Note: the PDK is modified. The flow below ran on ASAP7 with modified .lib files, in which the cells' delays, pin capacitances and power were randomly rescaled. The results are therefore not those of the original ASAP7. The other PDK files (.lef, .gds, wire RC) are unchanged.

===== config.mk =====
export PLATFORM = asap7
export DESIGN_NAME = serial_receiver_flat
export DESIGN_NICKNAME = d
export VERILOG_FILES = /design/src/rtl/serial_receiver_pkg.sv /design/src/rtl/serial_receiver_if.sv /design/src/rtl/serial_receiver_bit_sync.sv /design/src/rtl/serial_receiver.sv /design/src/flat_wrapper.sv
export SDC_FILE = /design/constraint.sdc
export NUM_CORES = 1
export LEC_CHECK = 0
export BUFFER_PORTS_ARGS = -buffer_cell BUFx4_ASAP7_75t_R
export CAP_MARGIN = 20
export CORE_UTILIZATION = 30
export CORNER = WC
export CTS_BUF_LIST = BUFx16f_ASAP7_75t_R
export CTS_CLUSTER_SIZE = 10
export DETAILED_ROUTE_END_ITERATION = 12
export PLACE_DENSITY = 0.53
export SYNTH_ARGS = -nofsm -noshare
export SYNTH_HDL_FRONTEND = slang
export SYNTH_SLANG_ARGS = --single-unit
export TNS_END_PERCENT = 50
export WC_NLDM_LIB_FILES = /design/modified/asap7sc7p5t_AO_RVT_SS_nldm_211120.lib /design/modified/asap7sc7p5t_INVBUF_RVT_SS_nldm_220122.lib /design/modified/asap7sc7p5t_OA_RVT_SS_nldm_211120.lib /design/modified/asap7sc7p5t_SIMPLE_RVT_SS_nldm_211120.lib /design/modified/asap7sc7p5t_SEQ_RVT_SS_nldm_220123.lib

===== constraint.sdc =====
# times in ps, capacitances in fF
create_clock -name clk -period 490 [get_ports clk]
set_input_delay 49 -clock clk [delete_from_list [all_inputs] [get_ports clk]]
set_output_delay 49 -clock clk [all_outputs]
set_load 1 [all_outputs]

===== src/rtl/serial_receiver_pkg.sv =====
// Shared constants for the one-bit-per-clock serial link (receiver and transmitter).
package serial_receiver_pkg;

  typedef enum logic [1:0] {
    StResync = 2'd0,
    StIdle   = 2'd1,
    StData   = 2'd2,
    StStop   = 2'd3
  } rx_state_e;

  localparam logic START_BIT = 1'b1;
  localparam logic STOP_BIT  = 1'b0;
  localparam logic IDLE_LVL  = 1'b0;

endpackage


===== src/rtl/serial_receiver_if.sv =====
// Receiver-side bundle: serial line in, valid/ready word out, error flags.
interface serial_receiver_if #(
  parameter int unsigned DATA_W = 8
);
  logic              rxd;
  logic [DATA_W-1:0] rx_data;
  logic              rx_valid;
  logic              rx_ready;
  logic              frame_err;
  logic              overrun;
  logic              busy;

  // Receiver side
  modport slave (
    input  rxd,
    input  rx_ready,
    output rx_data,
    output rx_valid,
    output frame_err,
    output overrun,
    output busy
  );

  // Line driver / consumer side
  modport master (
    output rxd,
    output rx_ready,
    input  rx_data,
    input  rx_valid,
    input  frame_err,
    input  overrun,
    input  busy
  );
endinterface


===== src/rtl/serial_receiver_bit_sync.sv =====
// Two-flop synchronizer for a single bit, reset to 0.
module serial_receiver_bit_sync (
  input  logic clk,
  input  logic rst_n,
  input  logic i_d,
  output logic o_q
);

  logic r_meta;
  logic r_sync;

  // Two-stage capture of the asynchronous input
  always_ff @(posedge clk or negedge rst_n) begin
    if (!rst_n) begin
      r_meta <= 1'b0;
      r_sync <= 1'b0;
    end else begin
      r_meta <= i_d;
      r_sync <= r_meta;
    end
  end

  assign o_q = r_sync;

endmodule


===== src/rtl/serial_receiver.sv =====
// Serial link receiver: start bit 1, DATA_W data bits LSB first, stop bit 0.
// Optional macro RXD_SYNC_EN inserts a 2-flop synchronizer on rxd (+2 cycles latency).
module serial_receiver #(
  parameter int unsigned DATA_W = 8
) (
  input logic              clk,
  input logic              rst_n,
  serial_receiver_if.slave bus
);
  import serial_receiver_pkg::*;

  localparam int unsigned CntW = $clog2(DATA_W);
  localparam logic [CntW-1:0] LastCnt = CntW'(DATA_W - 1);

  rx_state_e         r_state;
  logic [CntW-1:0]   r_bit_cnt;
  logic [DATA_W-1:0] r_shreg;
  logic [DATA_W-1:0] r_rx_data;
  logic              r_rx_valid;
  logic              r_frame_err;
  logic              r_overrun;
  logic              w_bit;
  logic              w_good;
  logic              w_bad;

`ifdef RXD_SYNC_EN
  serial_receiver_bit_sync u_bit_sync (
    .clk   (clk),
    .rst_n (rst_n),
    .i_d   (bus.rxd),
    .o_q   (w_bit)
  );
`else
  assign w_bit = bus.rxd;
`endif

  // Stop-bit outcome; the shift register already holds the full word in StStop
  assign w_good = (r_state == StStop) && (w_bit == STOP_BIT);
  assign w_bad  = (r_state == StStop) && (w_bit != STOP_BIT);

  // Frame FSM and data shift register
  always_ff @(posedge clk or negedge rst_n) begin
    if (!rst_n) begin
      r_state   <= StResync;
      r_bit_cnt <= '0;
      r_shreg   <= '0;
    end else begin
      case (r_state)
        // Wait for the idle level so a mid-frame reset/error cannot fake a start bit
        StResync: if (w_bit == IDLE_LVL) r_state <= StIdle;
        StIdle: begin
          if (w_bit == START_BIT) begin
            r_state   <= StData;
            r_bit_cnt <= '0;
          end
        end
        StData: begin
          r_shreg[r_bit_cnt] <= w_bit;
          if (r_bit_cnt == LastCnt) r_state <= StStop;
          else                      r_bit_cnt <= r_bit_cnt + CntW'(1);
        end
        StStop:   r_state <= w_good ? StIdle : StResync;
        default:  r_state <= StResync;
      endcase
    end
  end

  // Output word register with valid/ready handshake, plus one-cycle error pulses
  always_ff @(posedge clk or negedge rst_n) begin
    if (!rst_n) begin
      r_rx_data   <= '0;
      r_rx_valid  <= 1'b0;
      r_frame_err <= 1'b0;
      r_overrun   <= 1'b0;
    end else begin
      r_frame_err <= w_bad;
      r_overrun   <= 1'b0;
      if (w_good) begin
        if (!r_rx_valid || bus.rx_ready) begin
          r_rx_data  <= r_shreg;
          r_rx_valid <= 1'b1;
        end else begin
          // Consumer stalled: keep the old word, drop the new one
          r_overrun <= 1'b1;
        end
      end else if (r_rx_valid && bus.rx_ready) begin
        r_rx_valid <= 1'b0;
      end
    end
  end

  assign bus.rx_data   = r_rx_data;
  assign bus.rx_valid  = r_rx_valid;
  assign bus.frame_err = r_frame_err;
  assign bus.overrun   = r_overrun;
  assign bus.busy      = (r_state != StIdle);

endmodule


===== src/flat_wrapper.sv =====
// flat-port wrapper written by rule: the top's interface ports become plain ports
module serial_receiver_flat import serial_receiver_pkg::*;
#(
  parameter int unsigned DATA_W = 8
)
  (clk, rst_n, bus_rxd, bus_rx_ready, bus_rx_data, bus_rx_valid, bus_frame_err, bus_overrun, bus_busy);
  serial_receiver_if #(.DATA_W(DATA_W)) bus_i ();
  input logic clk;
  input logic rst_n;
  input wire logic [$bits(bus_i.rxd)-1:0] bus_rxd;
  input wire logic [$bits(bus_i.rx_ready)-1:0] bus_rx_ready;
  output wire logic [$bits(bus_i.rx_data)-1:0] bus_rx_data;
  output wire logic [$bits(bus_i.rx_valid)-1:0] bus_rx_valid;
  output wire logic [$bits(bus_i.frame_err)-1:0] bus_frame_err;
  output wire logic [$bits(bus_i.overrun)-1:0] bus_overrun;
  output wire logic [$bits(bus_i.busy)-1:0] bus_busy;
  assign bus_i.rxd = bus_rxd;
  assign bus_i.rx_ready = bus_rx_ready;
  assign bus_rx_data = bus_i.rx_data;
  assign bus_rx_valid = bus_i.rx_valid;
  assign bus_frame_err = bus_i.frame_err;
  assign bus_overrun = bus_i.overrun;
  assign bus_busy = bus_i.busy;
  serial_receiver #(.DATA_W(DATA_W)) u_core (.clk(clk), .rst_n(rst_n), .bus(bus_i));
endmodule

===== asap7_excerpts/config.mk =====
# From asap7/config.mk (excerpt)
# A value set with ?= is a default, which the design's own settings replace.
export DONT_USE_CELLS          = *x1p*_ASAP7* *xp*_ASAP7*
export DONT_USE_CELLS          += SDF* ICG*
export MIN_ROUTING_LAYER       ?= M2
export MIN_CLK_ROUTING_LAYER   ?= M4
export MAX_ROUTING_LAYER       ?= M7

===== asap7_excerpts/tech.lef =====
# From asap7/lef/asap7_tech_1x_201209.lef (excerpt)
LAYER M2
  TYPE ROUTING ;
  DIRECTION HORIZONTAL ;
  WIDTH 0.018 ;
  PITCH 0.045 0.036 ;
END M2
LAYER M3
  TYPE ROUTING ;
  DIRECTION VERTICAL ;
  PITCH 0.036 ;
  WIDTH 0.018 ;
END M3
LAYER M4
  TYPE ROUTING ;
  DIRECTION HORIZONTAL ;
  PITCH 0.048 ;
  WIDTH 0.024 ;
END M4
LAYER M5
  TYPE ROUTING ;
  DIRECTION VERTICAL ;
  PITCH 0.048 ;
  WIDTH 0.024 ;
END M5
LAYER M6
  TYPE ROUTING ;
  DIRECTION HORIZONTAL ;
  PITCH 0.064 ;
  WIDTH 0.032 ;
END M6
LAYER M7
  TYPE ROUTING ;
  DIRECTION VERTICAL ;
  PITCH 0.064 ;
  WIDTH 0.032 ;
  TYPE ROUTING ;
  DIRECTION VERTICAL ;
END M7
# From asap7/lef/asap7sc7p5t_28_R_1x_220121a.lef (excerpt)
SITE asap7sc7p5t
  CLASS CORE ;
  SIZE 0.054 BY 0.270 ;
END asap7sc7p5t

===== asap7_excerpts/setRC.tcl =====
# From asap7/setRC.tcl (excerpt)
# Resistance in kohm and capacitance in fF, per um of wire. Final timing uses extracted values instead.
set_layer_rc -layer M2 -resistance 4.62311E-02 -capacitance 1.84542E-01
set_layer_rc -layer M3 -resistance 3.63251E-02 -capacitance 1.53955E-01
set_layer_rc -layer M4 -resistance 2.03083E-02 -capacitance 1.89434E-01
set_layer_rc -layer M5 -resistance 1.93005E-02 -capacitance 1.71593E-01
set_layer_rc -layer M6 -resistance 1.18619E-02 -capacitance 1.76146E-01
set_layer_rc -layer M7 -resistance 1.25311E-02 -capacitance 1.47030E-01
set_wire_rc -signal -resistance 3.23151E-02 -capacitance 1.73323E-01
set_wire_rc -clock -resistance 5.13971E-02 -capacitance 1.44549E-01

===== asap7_excerpts/modified/cells.lib =====
/* Modified .lib (not the original ASAP7 values) */
/* An excerpt, not the whole library; the values are the modified ones that the flow read. Cells:
   for some kinds of gate, the type with the most instances after synthesis of run 1. It also covers
   part of the worst setup path after synthesis of run 1. Delay tables are given for some arcs of
   that path, cut to the rows and columns near its slews and loads. The other tables are samples,
   cut to their first index points. Units and nominal conditions, the same in each file, are given
   once. Everything else is left out. */
/* /design/modified/asap7sc7p5t_AO_RVT_SS_nldm_211120.lib (modified) */
library (asap7sc7p5t_AO_RVT_SS_nldm_211120) {
  delay_model : table_lookup;
  capacitive_load_unit (1,ff);
  leakage_power_unit : "1pW";
  time_unit : "1ps";
  voltage_unit : "1V";
  input_threshold_pct_fall : 50;
  input_threshold_pct_rise : 50;
  nom_voltage : 0.63;
  output_threshold_pct_fall : 50;
  output_threshold_pct_rise : 50;
  slew_lower_threshold_pct_fall : 10;
  slew_lower_threshold_pct_rise : 10;
  slew_upper_threshold_pct_fall : 90;
  slew_upper_threshold_pct_rise : 90;
  lu_table_template (delay_template_7x7_x1) {
    variable_1 : input_net_transition;
    variable_2 : total_output_net_capacitance;
  }
  cell (AO21x1_ASAP7_75t_R) {
    area : 0.08748;
    leakage_power () {
      value : 606.317;
    }
    pin (Y) {
      direction : output;
      function : "(A1 * A2) + (B)";
      max_capacitance : 46.08;
    }
    pin (A1) {
      direction : input;
      capacitance : 0.452765;
      rise_capacitance : 0.452765;
      fall_capacitance : 0.446213;
    }
    pin (A2) {
      direction : input;
      capacitance : 0.464862;
      rise_capacitance : 0.464652;
      fall_capacitance : 0.464862;
    }
    pin (B) {
      direction : input;
      capacitance : 0.465644;
      rise_capacitance : 0.4623;
      fall_capacitance : 0.465644;
    }
  }
  cell (AO21x2_ASAP7_75t_R) {
    area : 0.10206;
    pin (Y) {
      direction : output;
      function : "(A1 * A2) + (B)";
      max_capacitance : 92.16;
      timing () {
        related_pin : "A2";
        timing_sense : positive_unate;
        timing_type : combinational;
        cell_rise (delay_template_7x7_x1) {
          index_1 ("20, 40, 80");
          index_2 ("1.44, 2.88");
          values ( \
            "36.1668, 42.2346", \
            "42.8577, 48.8986", \
            "53.1197, 59.3628" \
          );
        }
      }
    }
    pin (A1) {
      direction : input;
      capacitance : 0.453159;
      rise_capacitance : 0.453159;
      fall_capacitance : 0.447061;
    }
    pin (A2) {
      direction : input;
      capacitance : 0.466124;
      rise_capacitance : 0.466124;
      fall_capacitance : 0.466032;
    }
    pin (B) {
      direction : input;
      capacitance : 0.466653;
      rise_capacitance : 0.46335;
      fall_capacitance : 0.466653;
    }
  }
}
/* /design/modified/asap7sc7p5t_INVBUF_RVT_SS_nldm_220122.lib (modified) */
library (asap7sc7p5t_INVBUF_RVT_SS_nldm_211120) {
  lu_table_template (delay_template_7x7_x1) {
    variable_1 : input_net_transition;
    variable_2 : total_output_net_capacitance;
  }
  cell (BUFx2_ASAP7_75t_R) {
    area : 0.0729;
    leakage_power () {
      value : 829.796;
    }
    pin (Y) {
      direction : output;
      function : "A";
      max_capacitance : 92.16;
      timing () {
        related_pin : "A";
        timing_sense : positive_unate;
        timing_type : combinational;
        cell_rise (delay_template_7x7_x1) {
          index_1 ("5, 10");
          index_2 ("1.44, 2.88, 5.76");
          values ( \
            "27.58, 33.5664, 44.4829", \
            "29.7237, 35.7369, 46.5411" \
          );
        }
      }
    }
    pin (A) {
      direction : input;
      capacitance : 0.622995;
      rise_capacitance : 0.622995;
      fall_capacitance : 0.622841;
    }
  }
  cell (INVx1_ASAP7_75t_R) {
    area : 0.04374;
    leakage_power () {
      value : 282.863;
    }
    pin (Y) {
      direction : output;
      function : "!A";
      max_capacitance : 46.08;
      timing () {
        related_pin : "A";
        timing_sense : negative_unate;
        timing_type : combinational;
        cell_rise (delay_template_7x7_x1) {
          index_1 ("80, 160");
          index_2 ("1.44, 2.88");
          values ( \
            "48.962, 67.8966", \
            "65.091, 91.5479" \
          );
        }
      }
    }
    pin (A) {
      direction : input;
      capacitance : 0.706095;
      rise_capacitance : 0.706095;
      fall_capacitance : 0.705297;
    }
  }
}
/* /design/modified/asap7sc7p5t_OA_RVT_SS_nldm_211120.lib (modified) */
library (asap7sc7p5t_OA_RVT_SS_nldm_211120) {
  lu_table_template (delay_template_7x7_x1) {
    variable_1 : input_net_transition;
    variable_2 : total_output_net_capacitance;
  }
  power_lut_template (power_template_7x7_x1) {
    variable_1 : input_transition_time;
    variable_2 : total_output_net_capacitance;
  }
  cell (OA21x2_ASAP7_75t_R) {
    area : 0.10206;
    leakage_power () {
      value : 1846.8;
    }
    pin (Y) {
      direction : output;
      function : "(A1 * B) + (A2 * B)";
      max_capacitance : 92.16;
      timing () {
        related_pin : "A1";
        timing_sense : positive_unate;
        timing_type : combinational;
        cell_rise (delay_template_7x7_x1) {
          index_1 ("5, 10, 20");
          index_2 ("1.44, 2.88, 5.76");
          values ( \
            "29.8953, 35.6395, 45.6653", \
            "31.4111, 37.1632, 47.1923", \
            "34.8289, 40.5536, 50.5903" \
          );
        }
      }
      internal_power () {
        related_pin : "B";
        when : "(!A1 * A2)";
        rise_power (power_template_7x7_x1) {
          index_1 ("5, 10");
          index_2 ("1.44, 2.88");
          values ( \
            "0.139031, 0.145138", \
            "0.137085, 0.142978" \
          );
        }
      }
    }
    pin (A1) {
      direction : input;
      capacitance : 0.451444;
      rise_capacitance : 0.447331;
      fall_capacitance : 0.451444;
    }
    pin (A2) {
      direction : input;
      capacitance : 0.477773;
      rise_capacitance : 0.477773;
      fall_capacitance : 0.477088;
    }
    pin (B) {
      direction : input;
      capacitance : 0.467815;
      rise_capacitance : 0.467815;
      fall_capacitance : 0.462481;
    }
  }
}
/* /design/modified/asap7sc7p5t_SIMPLE_RVT_SS_nldm_211120.lib (modified) */
library (asap7sc7p5t_SIMPLE_RVT_SS_nldm_211120) {
  lu_table_template (delay_template_7x7_x1) {
    variable_1 : input_net_transition;
    variable_2 : total_output_net_capacitance;
  }
  power_lut_template (power_template_7x7_x1) {
    variable_1 : input_transition_time;
    variable_2 : total_output_net_capacitance;
  }
  cell (AND5x2_ASAP7_75t_R) {
    area : 0.2916;
    leakage_power () {
      value : 1581.8;
    }
    pin (Y) {
      direction : output;
      function : "(A * B * C * D * E)";
      max_capacitance : 368.64;
      timing () {
        related_pin : "E";
        timing_sense : positive_unate;
        timing_type : combinational;
        cell_rise (delay_template_7x7_x1) {
          index_1 ("40, 80");
          index_2 ("5.76, 11.52");
          values ( \
            "108.043, 135.506", \
            "116.257, 143.889" \
          );
        }
      }
    }
    pin (A) {
      direction : input;
      capacitance : 1.10767;
      rise_capacitance : 1.10459;
      fall_capacitance : 1.10767;
    }
    pin (B) {
      direction : input;
      capacitance : 1.05327;
      rise_capacitance : 1.05327;
      fall_capacitance : 1.01653;
    }
    pin (C) {
      direction : input;
      capacitance : 1.08565;
      rise_capacitance : 1.08565;
      fall_capacitance : 1.04816;
    }
    pin (D) {
      direction : input;
      capacitance : 1.04956;
      rise_capacitance : 1.04956;
      fall_capacitance : 1.00336;
    }
    pin (E) {
      direction : input;
      capacitance : 1.033;
      rise_capacitance : 1.033;
      fall_capacitance : 0.987932;
    }
  }
  cell (NAND2x1_ASAP7_75t_R) {
    area : 0.08748;
    leakage_power () {
      value : 581.343;
    }
    pin (Y) {
      direction : output;
      function : "(!A) + (!B)";
      max_capacitance : 46.08;
      timing () {
        related_pin : "A";
        timing_sense : negative_unate;
        timing_type : combinational;
        cell_rise (delay_template_7x7_x1) {
          index_1 ("5, 10");
          index_2 ("0.72, 1.44, 2.88");
          values ( \
            "18.4174, 24.2573, 35.691", \
            "20.4404, 26.3304, 37.8116" \
          );
        }
      }
      internal_power () {
        related_pin : "B";
        rise_power (power_template_7x7_x1) {
          index_1 ("5, 10, 20");
          index_2 ("0.72, 1.44, 2.88");
          values ( \
            "0.171866, 0.177241, 0.181152", \
            "0.164807, 0.171538, 0.1762", \
            "0.159326, 0.162957, 0.169753" \
          );
        }
      }
    }
    pin (A) {
      direction : input;
      capacitance : 0.934148;
      rise_capacitance : 0.934148;
      fall_capacitance : 0.901344;
    }
    pin (B) {
      direction : input;
      capacitance : 0.933688;
      rise_capacitance : 0.933596;
      fall_capacitance : 0.933688;
    }
  }
  cell (NOR2x1_ASAP7_75t_R) {
    area : 0.08748;
    leakage_power () {
      value : 906.195;
    }
    pin (Y) {
      direction : output;
      function : "(!A * !B)";
      max_capacitance : 46.08;
      timing () {
        related_pin : "A";
        timing_sense : negative_unate;
        timing_type : combinational;
        cell_rise (delay_template_7x7_x1) {
          index_1 ("5, 10, 20");
          index_2 ("0.72, 1.44, 2.88");
          values ( \
            "15.1997, 20.2683, 30.2949", \
            "16.9787, 22.0849, 32.1527", \
            "20.0584, 25.2028, 35.3318" \
          );
        }
      }
    }
    pin (A) {
      direction : input;
      capacitance : 0.949607;
      rise_capacitance : 0.922223;
      fall_capacitance : 0.949607;
    }
    pin (B) {
      direction : input;
      capacitance : 0.965211;
      rise_capacitance : 0.965211;
      fall_capacitance : 0.96347;
    }
  }
  cell (OR3x1_ASAP7_75t_R) {
    area : 0.08748;
    leakage_power () {
      value : 697.009;
    }
    pin (Y) {
      direction : output;
      function : "(A) + (B) + (C)";
      max_capacitance : 46.08;
      timing () {
        related_pin : "A";
        timing_sense : positive_unate;
        timing_type : combinational;
        cell_rise (delay_template_7x7_x1) {
          index_1 ("5, 10, 20");
          index_2 ("0.72, 1.44");
          values ( \
            "14.0531, 17.6132", \
            "15.3271, 18.9047", \
            "17.8678, 21.4264" \
          );
        }
      }
    }
    pin (A) {
      direction : input;
      capacitance : 0.626064;
      rise_capacitance : 0.626064;
      fall_capacitance : 0.62522;
    }
    pin (B) {
      direction : input;
      capacitance : 0.582429;
      rise_capacitance : 0.574912;
      fall_capacitance : 0.582429;
    }
    pin (C) {
      direction : input;
      capacitance : 0.583023;
      rise_capacitance : 0.572839;
      fall_capacitance : 0.583023;
    }
  }
  cell (TIEHIx1_ASAP7_75t_R) {
    area : 0.04374;
    leakage_power () {
      value : 0.767394;
    }
    pin (H) {
      direction : output;
      function : "1";
    }
  }
}
/* /design/modified/asap7sc7p5t_SEQ_RVT_SS_nldm_220123.lib (modified) */
library (asap7sc7p5t_SEQ_RVT_SS_nldm_220123) {
  lu_table_template (delay_template_7x7) {
    variable_1 : input_net_transition;
    variable_2 : total_output_net_capacitance;
  }
  power_lut_template (passive_power_template_7x1) {
    variable_1 : input_transition_time;
  }
  cell (DFFASRHQNx1_ASAP7_75t_R) {
    area : 0.37908;
    leakage_power () {
      value : 2042.24;
    }
    pin (QN) {
      direction : output;
      function : "IQN";
      max_capacitance : 46.08;
      timing () {
        related_pin : "CLK";
        timing_sense : non_unate;
        timing_type : rising_edge;
        cell_fall (delay_template_7x7) {
          index_1 ("5, 10");
          index_2 ("2.88, 5.76");
          values ( \
            "122.595, 146.844", \
            "124.785, 149.017" \
          );
        }
      }
    }
    pin (CLK) {
      direction : input;
      capacitance : 0.460021;
      rise_capacitance : 0.460021;
      fall_capacitance : 0.4594;
      internal_power () {
        when : "(!D * !RESETN * !SETN * !QN)";
        rise_power (passive_power_template_7x1) {
          index_1 ("5, 10, 20");
          values ( \
            "0.159201, 0.158022, 0.156155" \
          );
        }
      }
    }
    pin (D) {
      direction : input;
      capacitance : 0.55948;
      rise_capacitance : 0.55948;
      fall_capacitance : 0.552995;
    }
    pin (RESETN) {
      direction : input;
      capacitance : 0.746267;
      rise_capacitance : 0.746267;
      fall_capacitance : 0.74313;
    }
    pin (SETN) {
      direction : input;
      capacitance : 1.08799;
      rise_capacitance : 1.08799;
      fall_capacitance : 1.08745;
    }
    ff (IQN,IQNN) {
      clear : "!SETN";
      clocked_on : "CLK";
      next_state : "!D";
      preset : "!RESETN";
    }
  }
}

(results with the modified .lib)
Word-level counts from Yosys, hierarchy flattened --
Index checks and enable logic that the tools add are counted.
Storage, ports and cells: output and inout port bits 12, input port bits 4, register bits 24
Cells by class: bitwise logic cells 1, muxes and demuxes 16, $add $sub $neg 1, reductions and logical operators 13, eq/ne operators 10, order comparisons 2
Operator list (number):
- 8-bit bitwise mux | 1
- 2-bit inequality test (second input constant) | 4
- 2-bit one-hot mux with 4 select lines | 1
- 1-bit 2-to-1 mux | 7
- 2-bit 2-to-1 mux | 3
- 3-bit 2-to-1 mux | 2
- 3-bit one-hot mux with 2 select lines | 1
- 3-bit AND reduction | 2
- 2-bit == test (second input constant) | 2
- 1-bit logical AND | 4
- 3-bit by 4-bit < comparator with 1-bit output (second input constant) | 1
- 2-bit by 1-bit inequality test with 1-bit output (second input constant) | 2
- 2-bit AND reduction | 2
- 2-bit nonzero test | 2
- 3-bit by 1-bit adder with 3-bit output (second input constant) | 1
- 1-bit demux with 3-bit select | 1
- 3-bit == test (second input constant) | 1
- 3-bit by 1-bit greater-or-equal comparator with 1-bit output (second input constant) | 1
- 2-bit by 1-bit == test with 1-bit output (second input constant) | 1
- 2-bit logical NOT | 1
- 1-bit logical NOT | 1
- 1-bit logical OR | 1
- 1-bit inverter | 1

Longest topological paths before layout --
Gate-level depths: netlist of run 1.
depth after elaboration 5, mapped depth 6, mapped depth without buffers 4

Worst setup path after synthesis of run 1 --
OpenSTA, ideal clock, no wires.
path kind register to register, start point register u_core.r_bit_cnt[1], end point register u_core.r_shreg[2], setup time 40.5 ps, data required time 449.5 ps, cell stages (with the launch flop) 4, arrival 334.4 ps, clock period less this slack 374.8 ps, path slack 115.2 ps, buffers on the path 0, cells stage by stage DFFASRHQNx1 -> INVx1 -> AND5x2 -> AO21x2
Between the ends: cells in the longest elaborated chain, start to end 5
Ends and longest elaborated chain:
- from (decl) | line serial_receiver.sv:16 | logic [CntW-1:0] r_bit_cnt;
- from (signal assigned) | line serial_receiver.sv:60 | else r_bit_cnt <= r_bit_cnt + CntW'(1);
- 3-bit by 4-bit < comparator with 1-bit output (not written as such) / 3-bit by 1-bit greater-or-equal comparator with 1-bit output (equally long branches) | line serial_receiver.sv:58 | r_shreg[r_bit_cnt] <= w_bit;
- 1-bit logical AND (not written as such) | line serial_receiver.sv:58
- 1-bit 2-to-1 mux (not written as such) | line serial_receiver.sv:58
- 1-bit demux with 3-bit select (*) | line serial_receiver.sv:58
- 8-bit bitwise mux (*) | line serial_receiver.sv:58
- to (signal, indexed assignment) | line serial_receiver.sv:58
- to (decl) | line serial_receiver.sv:17 | logic [DATA_W-1:0] r_shreg;
Every way passes the cells marked *; elsewhere a longest branch is shown, timed or not. A chain may end at the register's enable or synchronous reset.

Worst setup path in the final report of run 1 --
start point register u_core.r_state[1], end point output port bus_busy
Between the ends: cells in the longest elaborated chain, start to end 1
Ends and longest elaborated chain:
- from (decl) | line serial_receiver.sv:15 | rx_state_e r_state;
- from (signal assigned) | line serial_receiver.sv:44 | r_state <= StResync;
- from (signal assigned) | line serial_receiver.sv:50 | StResync: if (w_bit == IDLE_LVL) r_state <= StIdle;
- from (signal assigned) | line serial_receiver.sv:53 | r_state <= StData;
- 2-bit by 1-bit inequality test with 1-bit output | line serial_receiver.sv:96 | assign bus.busy = (r_state != StIdle);
- to (decl) | line flat_wrapper.sv:16 | output wire logic [$bits(bus_i.busy)-1:0] bus_busy;
No other way between the ends.

Cells and area after synthesis of run 1, for the excerpt's cell types --
Cells by type:
- DFFASRHQNx1 | number 24, total area 9.098 µm²
- NAND2x1 | number 17, total area 1.487 µm²
- INVx1 | number 17, total area 0.744 µm²
- OA21x2 | number 14, total area 1.429 µm²
- AO21x1 | number 4, total area 0.350 µm²
- NOR2x1 | number 4, total area 0.350 µm²
- OR3x1 | number 4, total area 0.350 µm²
- BUFx2 | number 3, total area 0.219 µm²
- AND5x2 | number 2, total area 0.583 µm²
- AO21x2 | number 2, total area 0.204 µm²
- TIEHIx1 | number 1, total area 0.044 µm²
- other types (12) | number 21, total area 2.552 µm²
- total | number 113, total area 17.409 µm²

Cell delays on the worst setup path before layout of run 1 --
OpenSTA, ideal clock, no wires.
Launch: path kind register to register, launch clock arrival 0.0 ps
Arcs:
- DFFASRHQNx1 | timing arc CLK->QN, edge in and out rise->fall, slew at the input 0.0 ps, load capacitance 4.68 fF, cell delay 135.6 ps
- INVx1 | timing arc A->Y, edge in and out fall->rise, slew at the input 90.8 ps, load capacitance 2.47 fF, cell delay 65.5 ps
- AND5x2 | timing arc E->Y, edge in and out rise->rise, slew at the input 79.3 ps, load capacitance 1.43 fF, cell delay 95.3 ps
- AO21x2 | timing arc A2->Y, edge in and out rise->rise, slew at the input 36.4 ps, load capacitance 0.56 fF, cell delay 38.0 ps
End of the path: arrival 334.4 ps, data required time 449.5 ps, path slack 115.2 ps

(results with the modified .lib)
==> flow_summary.toml, run 1 <==
[setup_path]
crit_path_top_delay_cell = "DFFASRHQNx1"
path_max_fanout = 8
cp-start-kind = "register"
cp.arrival_ps = 391
cpPeakStageDelay_ps = 164
critPathCaptureType = "primary output"
cp_cell_sequence = "BUFx2, NAND2x1, BUFx4"
crit_required_ps = 441
worstSetupPathType = "reg -> out"

[final_layout]
diodes = 0
drive_gt1_share_pct = 29.3
n_fill_cell = 267
nets = 156
syn_to_final_growth_pct = 25.5

[timing]
tightest_slew_ps = 155
period_share_pct = 89.8
setup_viol = 0
finalWorstSetupSlack_ps = 50.1
slew_violations = 0
timing.fmax_mhz = 2270
rsz0062_at_grt = "false"
max_slew_margin_pct = 51.7
final.setup_skew_ps = 2.63
post-route-min-period_ps = 440
finalHoldViolCount = 0
tns_ps = 0

[run]
maxCapViolCount = 0

[floorplan]
die_h_um = 9.62
die-area_um2 = 92.5
num_io_pins = 16
start_util_pct = 31.6
die_width_um = 9.62
row_count = 27
core-area_um2 = 55.1

[clock_tree]
cts_tree = "built"
post_cts.repair.setup_buffers = 0
cts_max_level = 1
clock_latency_ps = 59
cts_buffers = 3
ctsHoldBuffers = 0
clockBufferDepth = 2
ctsResizeCount = 0
root_buffer = "BUFx16f"
clk_pin_slew_ps = 17
cts_sinks = 24

[synthesis]
yosys_most_used_dff = "DFFASRHQNx1"
ys_warn_count = 1
synth.avg_cell_area_um2 = 0.154
ys_types = 23
synth_top_area_share_pct = 52.3
async_reset_ff_share_pct = 100
yosys-top-cells-area = "DFFASRHQNx1 (52%), NAND2x1 (8.5%), OA21x2 (8.2%), INVx1 (4.3%), AND5x2 (3.4%)"
synth_commonest_cells = "DFFASRHQNx1 (24), INVx1 (17), NAND2x1 (17)"
syn-cell-area_um2 = 17.4
ys_seq_elements = 24
synth_most_common_cell = "DFFASRHQNx1"
syn-instance-count = 113
synth_top_cell_by_area = "DFFASRHQNx1"
seq_area_frac_synth_pct = 52.3

[route]
finalWirelength_um = 261
drc = 0
drtIter0Drc = 18
wire_per_inst_um = 1.28
via_per_inst = 5.09
num_vias = 1039
drt-pass1-iter-count = 3
route.antenna.remaining_nets = 0

[status]
status = "complete, no violations"

[grt]
grt_max_degree = 25
grt_pass1_wl_um = 422
grt_usage_pct = 3.72
grt_pass1_vias = 891
grt_overflow = 0

[placed_design]
pre_cts_ws_ps = 89.2
place_congestion = 0.486
post-dp-hpwl_um = 192
portBuffers = 15

[pwr]
p_leak_nw = 105
vdd.ir_drop.worst_uv = 1860
power.density_mw_per_mm2 = 8670

[hold_path]
min_path_type = "in -> async"
-- per-stage QoR --
stage / total power [mW] / hold slack, ps / std cells / utilization [%] / instance area [um2]
floorplan: 0.128 / 15.7 / 136 / - / 18.4
CTS: 0.191 / 5.55 / 204 / 39.7 / 21.9
global placement: 0.144 / 74.6 / 201 / 37.9 / 20.9
global route: 0.197 / 4.30 / 204 / 39.7 / 21.9
detailed placement: 0.145 / 74.6 / 201 / 37.9 / 20.9
finish: 0.189 / 3.52 / 204 / 39.7 / 21.9
-- state kept, by name, indices dropped and copies added, names as in the netlist --
register / count
u_core.bus.rx_valid: 1
u_core.r_shreg: 8
u_core.bus.overrun: 1
u_core.r_state: 2
u_core.bus.frame_err: 1
u_core.r_bit_cnt: 3
u_core.bus.rx_data: 8
-- worst paths after layout --
path | start | to | slack (ps) | cells past startpoint
max | u_core.r_state[1] | bus_busy | 50 | 3
min | rst_n | u_core.r_bit_cnt[2] | 4 | 1
max reg2reg | u_core.r_state[1] | u_core.r_shreg[6] | 86 | 4
min reg2reg | u_core.bus.rx_valid | u_core.bus.rx_valid | 112 | 1
max in group asynchronous | rst_n | u_core.bus.overrun | 455 | 1
min in group clk | bus_rx_ready | u_core.bus.rx_valid | 13 | 2
-- cell usage in the layout, fill, tap and decap left out --
master,synthesis,layout
OAI21x1,4,4
NAND2x1,17,17
OA21x2,14,14
AND5x2,2,2
TIEHIx1,1,24
OR3x2,1,1
AO21x2,2,2
OR5x1,2,2
BUFx2,3,2
BUFx16f,0,3
DFFASRHQNx1,24,24
BUFx4,0,15
OA211x2,1,1
NOR2x2,1,1
OR3x1,4,4
AO22x1,1,1
OR4x1,3,3
OR2x2,2,2
AO21x1,4,4
AND3x1,2,2
NOR2x1,4,4
INVx1,17,17
INVx8,1,1
-- critical path, delay by kind of cell, from the launching register on --
kind          cells  cell delay [ps]
simple gates      1               31
flops             1              164
buf+inv           2              136
-- power by group --
| part | leakage [nW] | internal [mW] | switching (mW) |
|---|---|---|---|
| Clock | 9.34 | 0.0291 | 0.0165 |
| Combinational | 67.4 | 0.0412 | 0.0324 |
| Sequential | 28.2 | 0.0525 | 0.0175 |
| Total | 105 | 0.123 | 0.0665 |
-- per-layer routing --
metal / GRT usage [%] / vias up / routed length [um]
M1: - / 417 / -
M2: 8.10 / 567 / 110
M3: 6.98 / 42 / 122
M4: 1.41 / 13 / 17
M5: 1.81 / 0 / 10
M6: 0 / 0 / 0
M7: 0 / - / 0
-- area by class of cell --
cell class	count	area (um2)	area share [%]
Sequential cell	24	9.10	41.6
Multi-Input combinational cell	64	6.60	30.2
Timing Repair Buffer	17	1.68	7.67
Tap cell	54	1.57	7.20
Tie cell	24	1.05	4.80
Clock buffer	3	0.962	4.40
Inverter	18	0.889	4.07
-- kinds of logic (layout without fill, tap and decap cells) --
| kind of cell | Yosys count | count (layout) | synth area share, % |
|---|---|---|---|
| compound gates | 26 | 26 | 15.5 |
| buf+inv | 24 | 38 | 9.55 |
| flops | 24 | 24 | 52.3 |
| other cells | 1 | 24 | 0.251 |
| simple gates | 38 | 38 | 22.4 |
(Power assumes the default switching activity.)
==> run 2, diff against run 1 <==
--- a/config.mk
+++ b/config.mk
@@ -5,6 +5,7 @@
 export SDC_FILE = /design/constraint.sdc
 export NUM_CORES = 1
 export LEC_CHECK = 0
+export ABC_AREA = 1
 export BUFFER_PORTS_ARGS = -buffer_cell BUFx4_ASAP7_75t_R
 export CAP_MARGIN = 20
 export CORE_UTILIZATION = 30
(results with the modified .lib)
==> flow_summary.toml, run 2 <==
[clock_tree]
clockBufferDepth = 2
clk_pin_slew_ps = 18
root_buffer = "BUFx16f"
ctsResizeCount = 0
cts_max_level = 1
post_cts.repair.setup_buffers = 0
ctsHoldBuffers = 0
cts_tree = "built"
cts_buffers = 3
cts_sinks = 24
clock_latency_ps = 60

[synthesis]
syn-instance-count = 118
ys_warn_count = 1
synth_most_common_cell = "DFFASRHQNx1"
ys_types = 23
yosys-top-cells-area = "DFFASRHQNx1 (51%), OAI21x1 (11%), OR3x1 (9.9%), INVx1 (4.7%), NOR2x1 (3.0%)"
synth_commonest_cells = "DFFASRHQNx1 (24), OR3x1 (20), INVx1 (19)"
syn-cell-area_um2 = 17.8
synth_top_cell_by_area = "DFFASRHQNx1"
synth.avg_cell_area_um2 = 0.150
synth_top_area_share_pct = 51.2
seq_area_frac_synth_pct = 51.2
ys_seq_elements = 24
async_reset_ff_share_pct = 100
yosys_most_used_dff = "DFFASRHQNx1"

[timing]
setup_viol = 0
tightest_slew_ps = 166
hold_ws_ps = 3.40
slew_violations = 0
finalWorstSetupSlack_ps = 53.4
tns_ps = 0
timing.fmax_mhz = 2290
finalHoldViolCount = 0
period_share_pct = 89.1
final.setup_skew_ps = 3.29
post-route-min-period_ps = 437
max_slew_margin_pct = 48.2
rsz0062_at_grt = "false"

[setup_path]
crit_required_ps = 441
rrSetupSlack_ps = 117
cp_cell_sequence = "INVx2, NOR2x1, INVx1, BUFx4"
r2r-start = "u_core.r_state[1]"
rr_endpoint = "u_core.r_bit_cnt[2]"
cp.arrival_ps = 388
critPathBufInv = 3
cpPeakStageDelay_ps = 150
r2r.worst_path.cells = 4
worstSetupPathType = "reg -> out"
cp-start-kind = "register"
crit_path_top_delay_cell = "DFFASRHQNx1"
path_depth = 4
crit_start = "u_core.r_state[1]"
critPathCaptureType = "primary output"
path_max_fanout = 6
cp_top_family = "flip-flops"

[final_layout]
n_fill_cell = 290
final_cell_area_um2 = 22.4
layout_common_cells = "DFFASRHQNx1 (24), TIEHIx1 (24), OR3x1 (20), INVx1 (19), OAI21x1 (16)"
drive_gt1_share_pct = 22.6
nets = 161
diodes = 0
final_core_util_pct = 38.9
multiInputGateArea_um2 = 7.14
ff_latch_area_um2 = 9.10
syn_to_final_growth_pct = 26.1
stdcell_count = 211

[grt]
grt_max_degree = 25
grt_pass1_vias = 1042
grt_usage_pct = 3.89
grt_overflow = 0
grt_pass1_wl_um = 487

[hold_path]
min_path_type = "in -> async"

[floorplan]
row_count = 28
die_h_um = 9.69
core-area_um2 = 57.6
num_io_pins = 16
start_util_pct = 30.9
die_width_um = 9.69
die-area_um2 = 94.0

[route]
via_per_inst = 5.11
drt-pass1-iter-count = 2
num_vias = 1079
drc = 0
finalWirelength_um = 266
wire_per_inst_um = 1.26
route.antenna.remaining_nets = 0
drtIter0Drc = 12

[pwr]
p_leak_nw = 111
vdd.ir_drop.worst_uv = 1960
power_mw = 0.191
power.density_mw_per_mm2 = 8530

[placed_design]
portBuffers = 15
dpl_cell_area_um2 = 21.4
post-dp-hpwl_um = 210
pre_cts_ws_ps = 116
place_congestion = 0.496
dp_cells = 208

[run]
maxCapViolCount = 0

[status]
status = "complete, no violations"
==> run 2: cell types whose count changed after synthesis, sizes merged, moves of 3 or more <==
cell	previous run	this run
AO21	6	1
INV	18	21
NAND2	17	8
NOR2	5	9
OA21	14	5
OAI21	4	16
OR3	5	20
OR4	3	0
==> run 2: cell families after synthesis <==
family,synth area share [%]
AOI/OAI and AO/OA,16.1
buffers and inverters,8.29
DFF,51.2
other,0.246
and+or+nand+nor,24.1
==> run 2: worst max path at each step <==
stage / endpoint / slack, ps
5_1_grt: bus_busy / 36
3_5_place_dp: u_core.r_bit_cnt[2] / 116
4_1_cts: bus_busy / 51
6_report: bus_busy / 53
3_3_place_gp: u_core.r_bit_cnt[2] / 117
2_1_floorplan: u_core.r_bit_cnt[2] / 136
==> run 2: routing by layer <==
layer  vias to the layer above  global-route usage, %  wire [um]
M6                           0                      0          0
M7                           -                      0          0
M3                          37                   7.32        125
M2                         604                   9.15        120
M1                         429                      -          -
M4                           9                   1.48         15
M5                           0                   1.10          6
==> run 2: area by class of cell <==
class,instances,share of cell area (%)
Multi-Input combinational cell,68,31.9
Inverter,21,4.36
Tap cell,56,7.29
Tie cell,24,4.69
Timing Repair Buffer,15,6.84
Sequential cell,24,40.6
Clock buffer,3,4.30
==> run 2: where the power goes <==
| part | leakage, nW | internal [mW] | switching [mW] | total (mW) |
|---|---|---|---|---|
| clock | 9.34 | 0.0291 | 0.0167 | 0.0459 |
| combinational | 72.4 | 0.0346 | 0.0401 | 0.0748 |
| sequential | 29.3 | 0.0548 | 0.0155 | 0.0703 |
| total | 111 | 0.119 | 0.0723 | 0.191 |
==> run 3, diff against run 2 <==
--- a/config.mk
+++ b/config.mk
@@ -6,8 +6,9 @@
 export NUM_CORES = 1
 export LEC_CHECK = 0
 export ABC_AREA = 1
-export BUFFER_PORTS_ARGS = -buffer_cell BUFx4_ASAP7_75t_R
+export BUFFER_PORTS_ARGS = -buffer_cell BUFx2_ASAP7_75t_R
 export CAP_MARGIN = 20
+export CORE_MARGIN = 1
 export CORE_UTILIZATION = 30
 export CORNER = WC
 export CTS_BUF_LIST = BUFx16f_ASAP7_75t_R
(results with the modified .lib)
==> flow_summary.toml, run 3 (synthesis results as in run 2) <==
[clock_tree]
ctsHoldBuffers = 0
cts_max_level = 1
clk_pin_slew_ps = 19
ctsResizeCount = 0
clockBufferDepth = 2
cts_buffers = 3
cts_sinks = 24
root_buffer = "BUFx16f"
post_cts.repair.setup_buffers = 0
clock_latency_ps = 59
cts_tree = "built"

[floorplan]
num_io_pins = 16
die-area_um2 = 94.0
start_util_pct = 30.9
die_width_um = 9.69
core-area_um2 = 57.6
row_count = 28
die_h_um = 9.69

[final_layout]
final_core_util_pct = 38.3
syn_to_final_growth_pct = 24.1
diodes = 0
layout_common_cells = "DFFASRHQNx1 (24), TIEHIx1 (24), OR3x1 (20), INVx1 (19), OAI21x1 (16)"
drive_gt1_share_pct = 23.1
nets = 161

[timing]
post-route-min-period_ps = 443
finalHoldViolCount = 0
rsz0062_at_grt = "false"
max_slew_margin_pct = 40.4
period_share_pct = 90.3
final.setup_skew_ps = 2.98
tightest_slew_ps = 191
slew_violations = 0
setup_viol = 0
tns_ps = 0
timing.fmax_mhz = 2260

[placed_design]
post-dp-hpwl_um = 211
place_congestion = 0.499
portBuffers = 15

[run]
maxCapViolCount = 0

[route]
route.antenna.remaining_nets = 0
num_vias = 1094
drc = 0
via_per_inst = 5.16
drt-pass1-iter-count = 2
finalWirelength_um = 268
wire_per_inst_um = 1.26
drtIter0Drc = 32

[setup_path]
cp.arrival_ps = 394
cpPeakStageDelay_ps = 153
crit_required_ps = 441
rr_endpoint = "u_core.r_bit_cnt[2]"
crit_start = "u_core.r_state[1]"
cp-start-kind = "register"
crit_path_end = "bus_busy"
crit_path_top_delay_cell = "DFFASRHQNx1"
r2r.worst_path.cells = 4
worstSetupPathType = "reg -> out"
critPathCaptureType = "primary output"
path_max_fanout = 6
rrSetupSlack_ps = 112
r2r-start = "u_core.r_state[1]"
cp_cell_sequence = "INVx2, NOR2x1, INVx1, BUFx2"

[grt]
grt_pass1_wl_um = 461
grt_max_degree = 25
grt_overflow = 0
grt_pass1_vias = 992
grt_usage_pct = 3.67

[hold_path]
min_path_type = "in -> reg"

[pwr]
p_leak_nw = 106
power.density_mw_per_mm2 = 8560
vdd.ir_drop.worst_uv = 2710

[status]
status = "complete, no violations"
==> run 3: changes by cell type in the layout (fill, tap and decap cells not counted), sizes merged <==
| cell | before | now |
|---|---|---|
| INV | 21 | 22 |
==> run 3: critical path, delay by kind of cell, from the launching register on <==
kind                   cells  cell delay (ps)
and+or+nand+nor            1               44
DFF                        1              153
buffers and inverters      3              136
==> run 3: worst min-delay path by stage <==
stage / depth (start not counted) / from / slack, ps / endpoint
6_report: 2 / bus_rx_ready / 8 / u_core.bus.rx_valid
5_1_grt: 2 / bus_rx_ready / 7 / u_core.bus.rx_valid
4_1_cts: 2 / bus_rx_ready / 7 / u_core.bus.rx_valid
3_5_place_dp: 2 / bus_rx_ready / 73 / u_core.bus.rx_valid
3_3_place_gp: 2 / bus_rx_ready / 73 / u_core.bus.rx_valid
2_1_floorplan: 0 / rst_n / 16 / u_core.bus.frame_err
==> run 3: cell type report <==
type,count,area [um2]
Clock buffer,3,0.962
Clock inverter,1,0.0729
Fill cell,304,35.5
Inverter,21,0.977
Multi-Input combinational cell,68,7.14
Sequential cell,24,9.10
Tap cell,56,1.63
Tie cell,24,1.05
Timing Repair Buffer,15,1.09
==> run 3: stage by stage <==
| stage | cell area, um2 | power (mW) | hold slack [ps] | cells | setup slack, ps |
|---|---|---|---|---|---|
| 4_1_cts | 22.0 | 0.191 | 6.75 | 212 | 49.9 |
| 3_5_place_dp | 21.0 | 0.143 | 73.1 | 208 | 116 |
| 3_3_place_gp | 21.0 | 0.142 | 73.4 | 208 | 117 |
| 6_report | 22.0 | 0.189 | 7.70 | 212 | 47.5 |
| 5_1_grt | 22.0 | 0.197 | 7.35 | 212 | 34.8 |
| 2_1_floorplan | 18.8 | 0.127 | 15.7 | 141 | 136 |
==> run 3: layer usage <==
layer  routed length (um)  vias to the layer above  part of all wire [%]  global-route usage (%)
M4                     21                        8                   7.8                    1.39
M5                      4                        0                   1.5                   0.923
M6                      0                        0                     0                       0
M7                      0                        -                     0                       0
M3                    123                       52                    46                    6.51
M1                      -                      430                     -                       -
M2                    117                      604                    44                    9.19
==> run 3: power by group <==
part / internal [mW] / total (mW) / leakage [nW] / switching [mW]
registers: 0.0548 / 0.0702 / 29.3 / 0.0153
clock network: 0.0299 / 0.0482 / 9.76 / 0.0183
logic: 0.0297 / 0.0703 / 66.5 / 0.0405
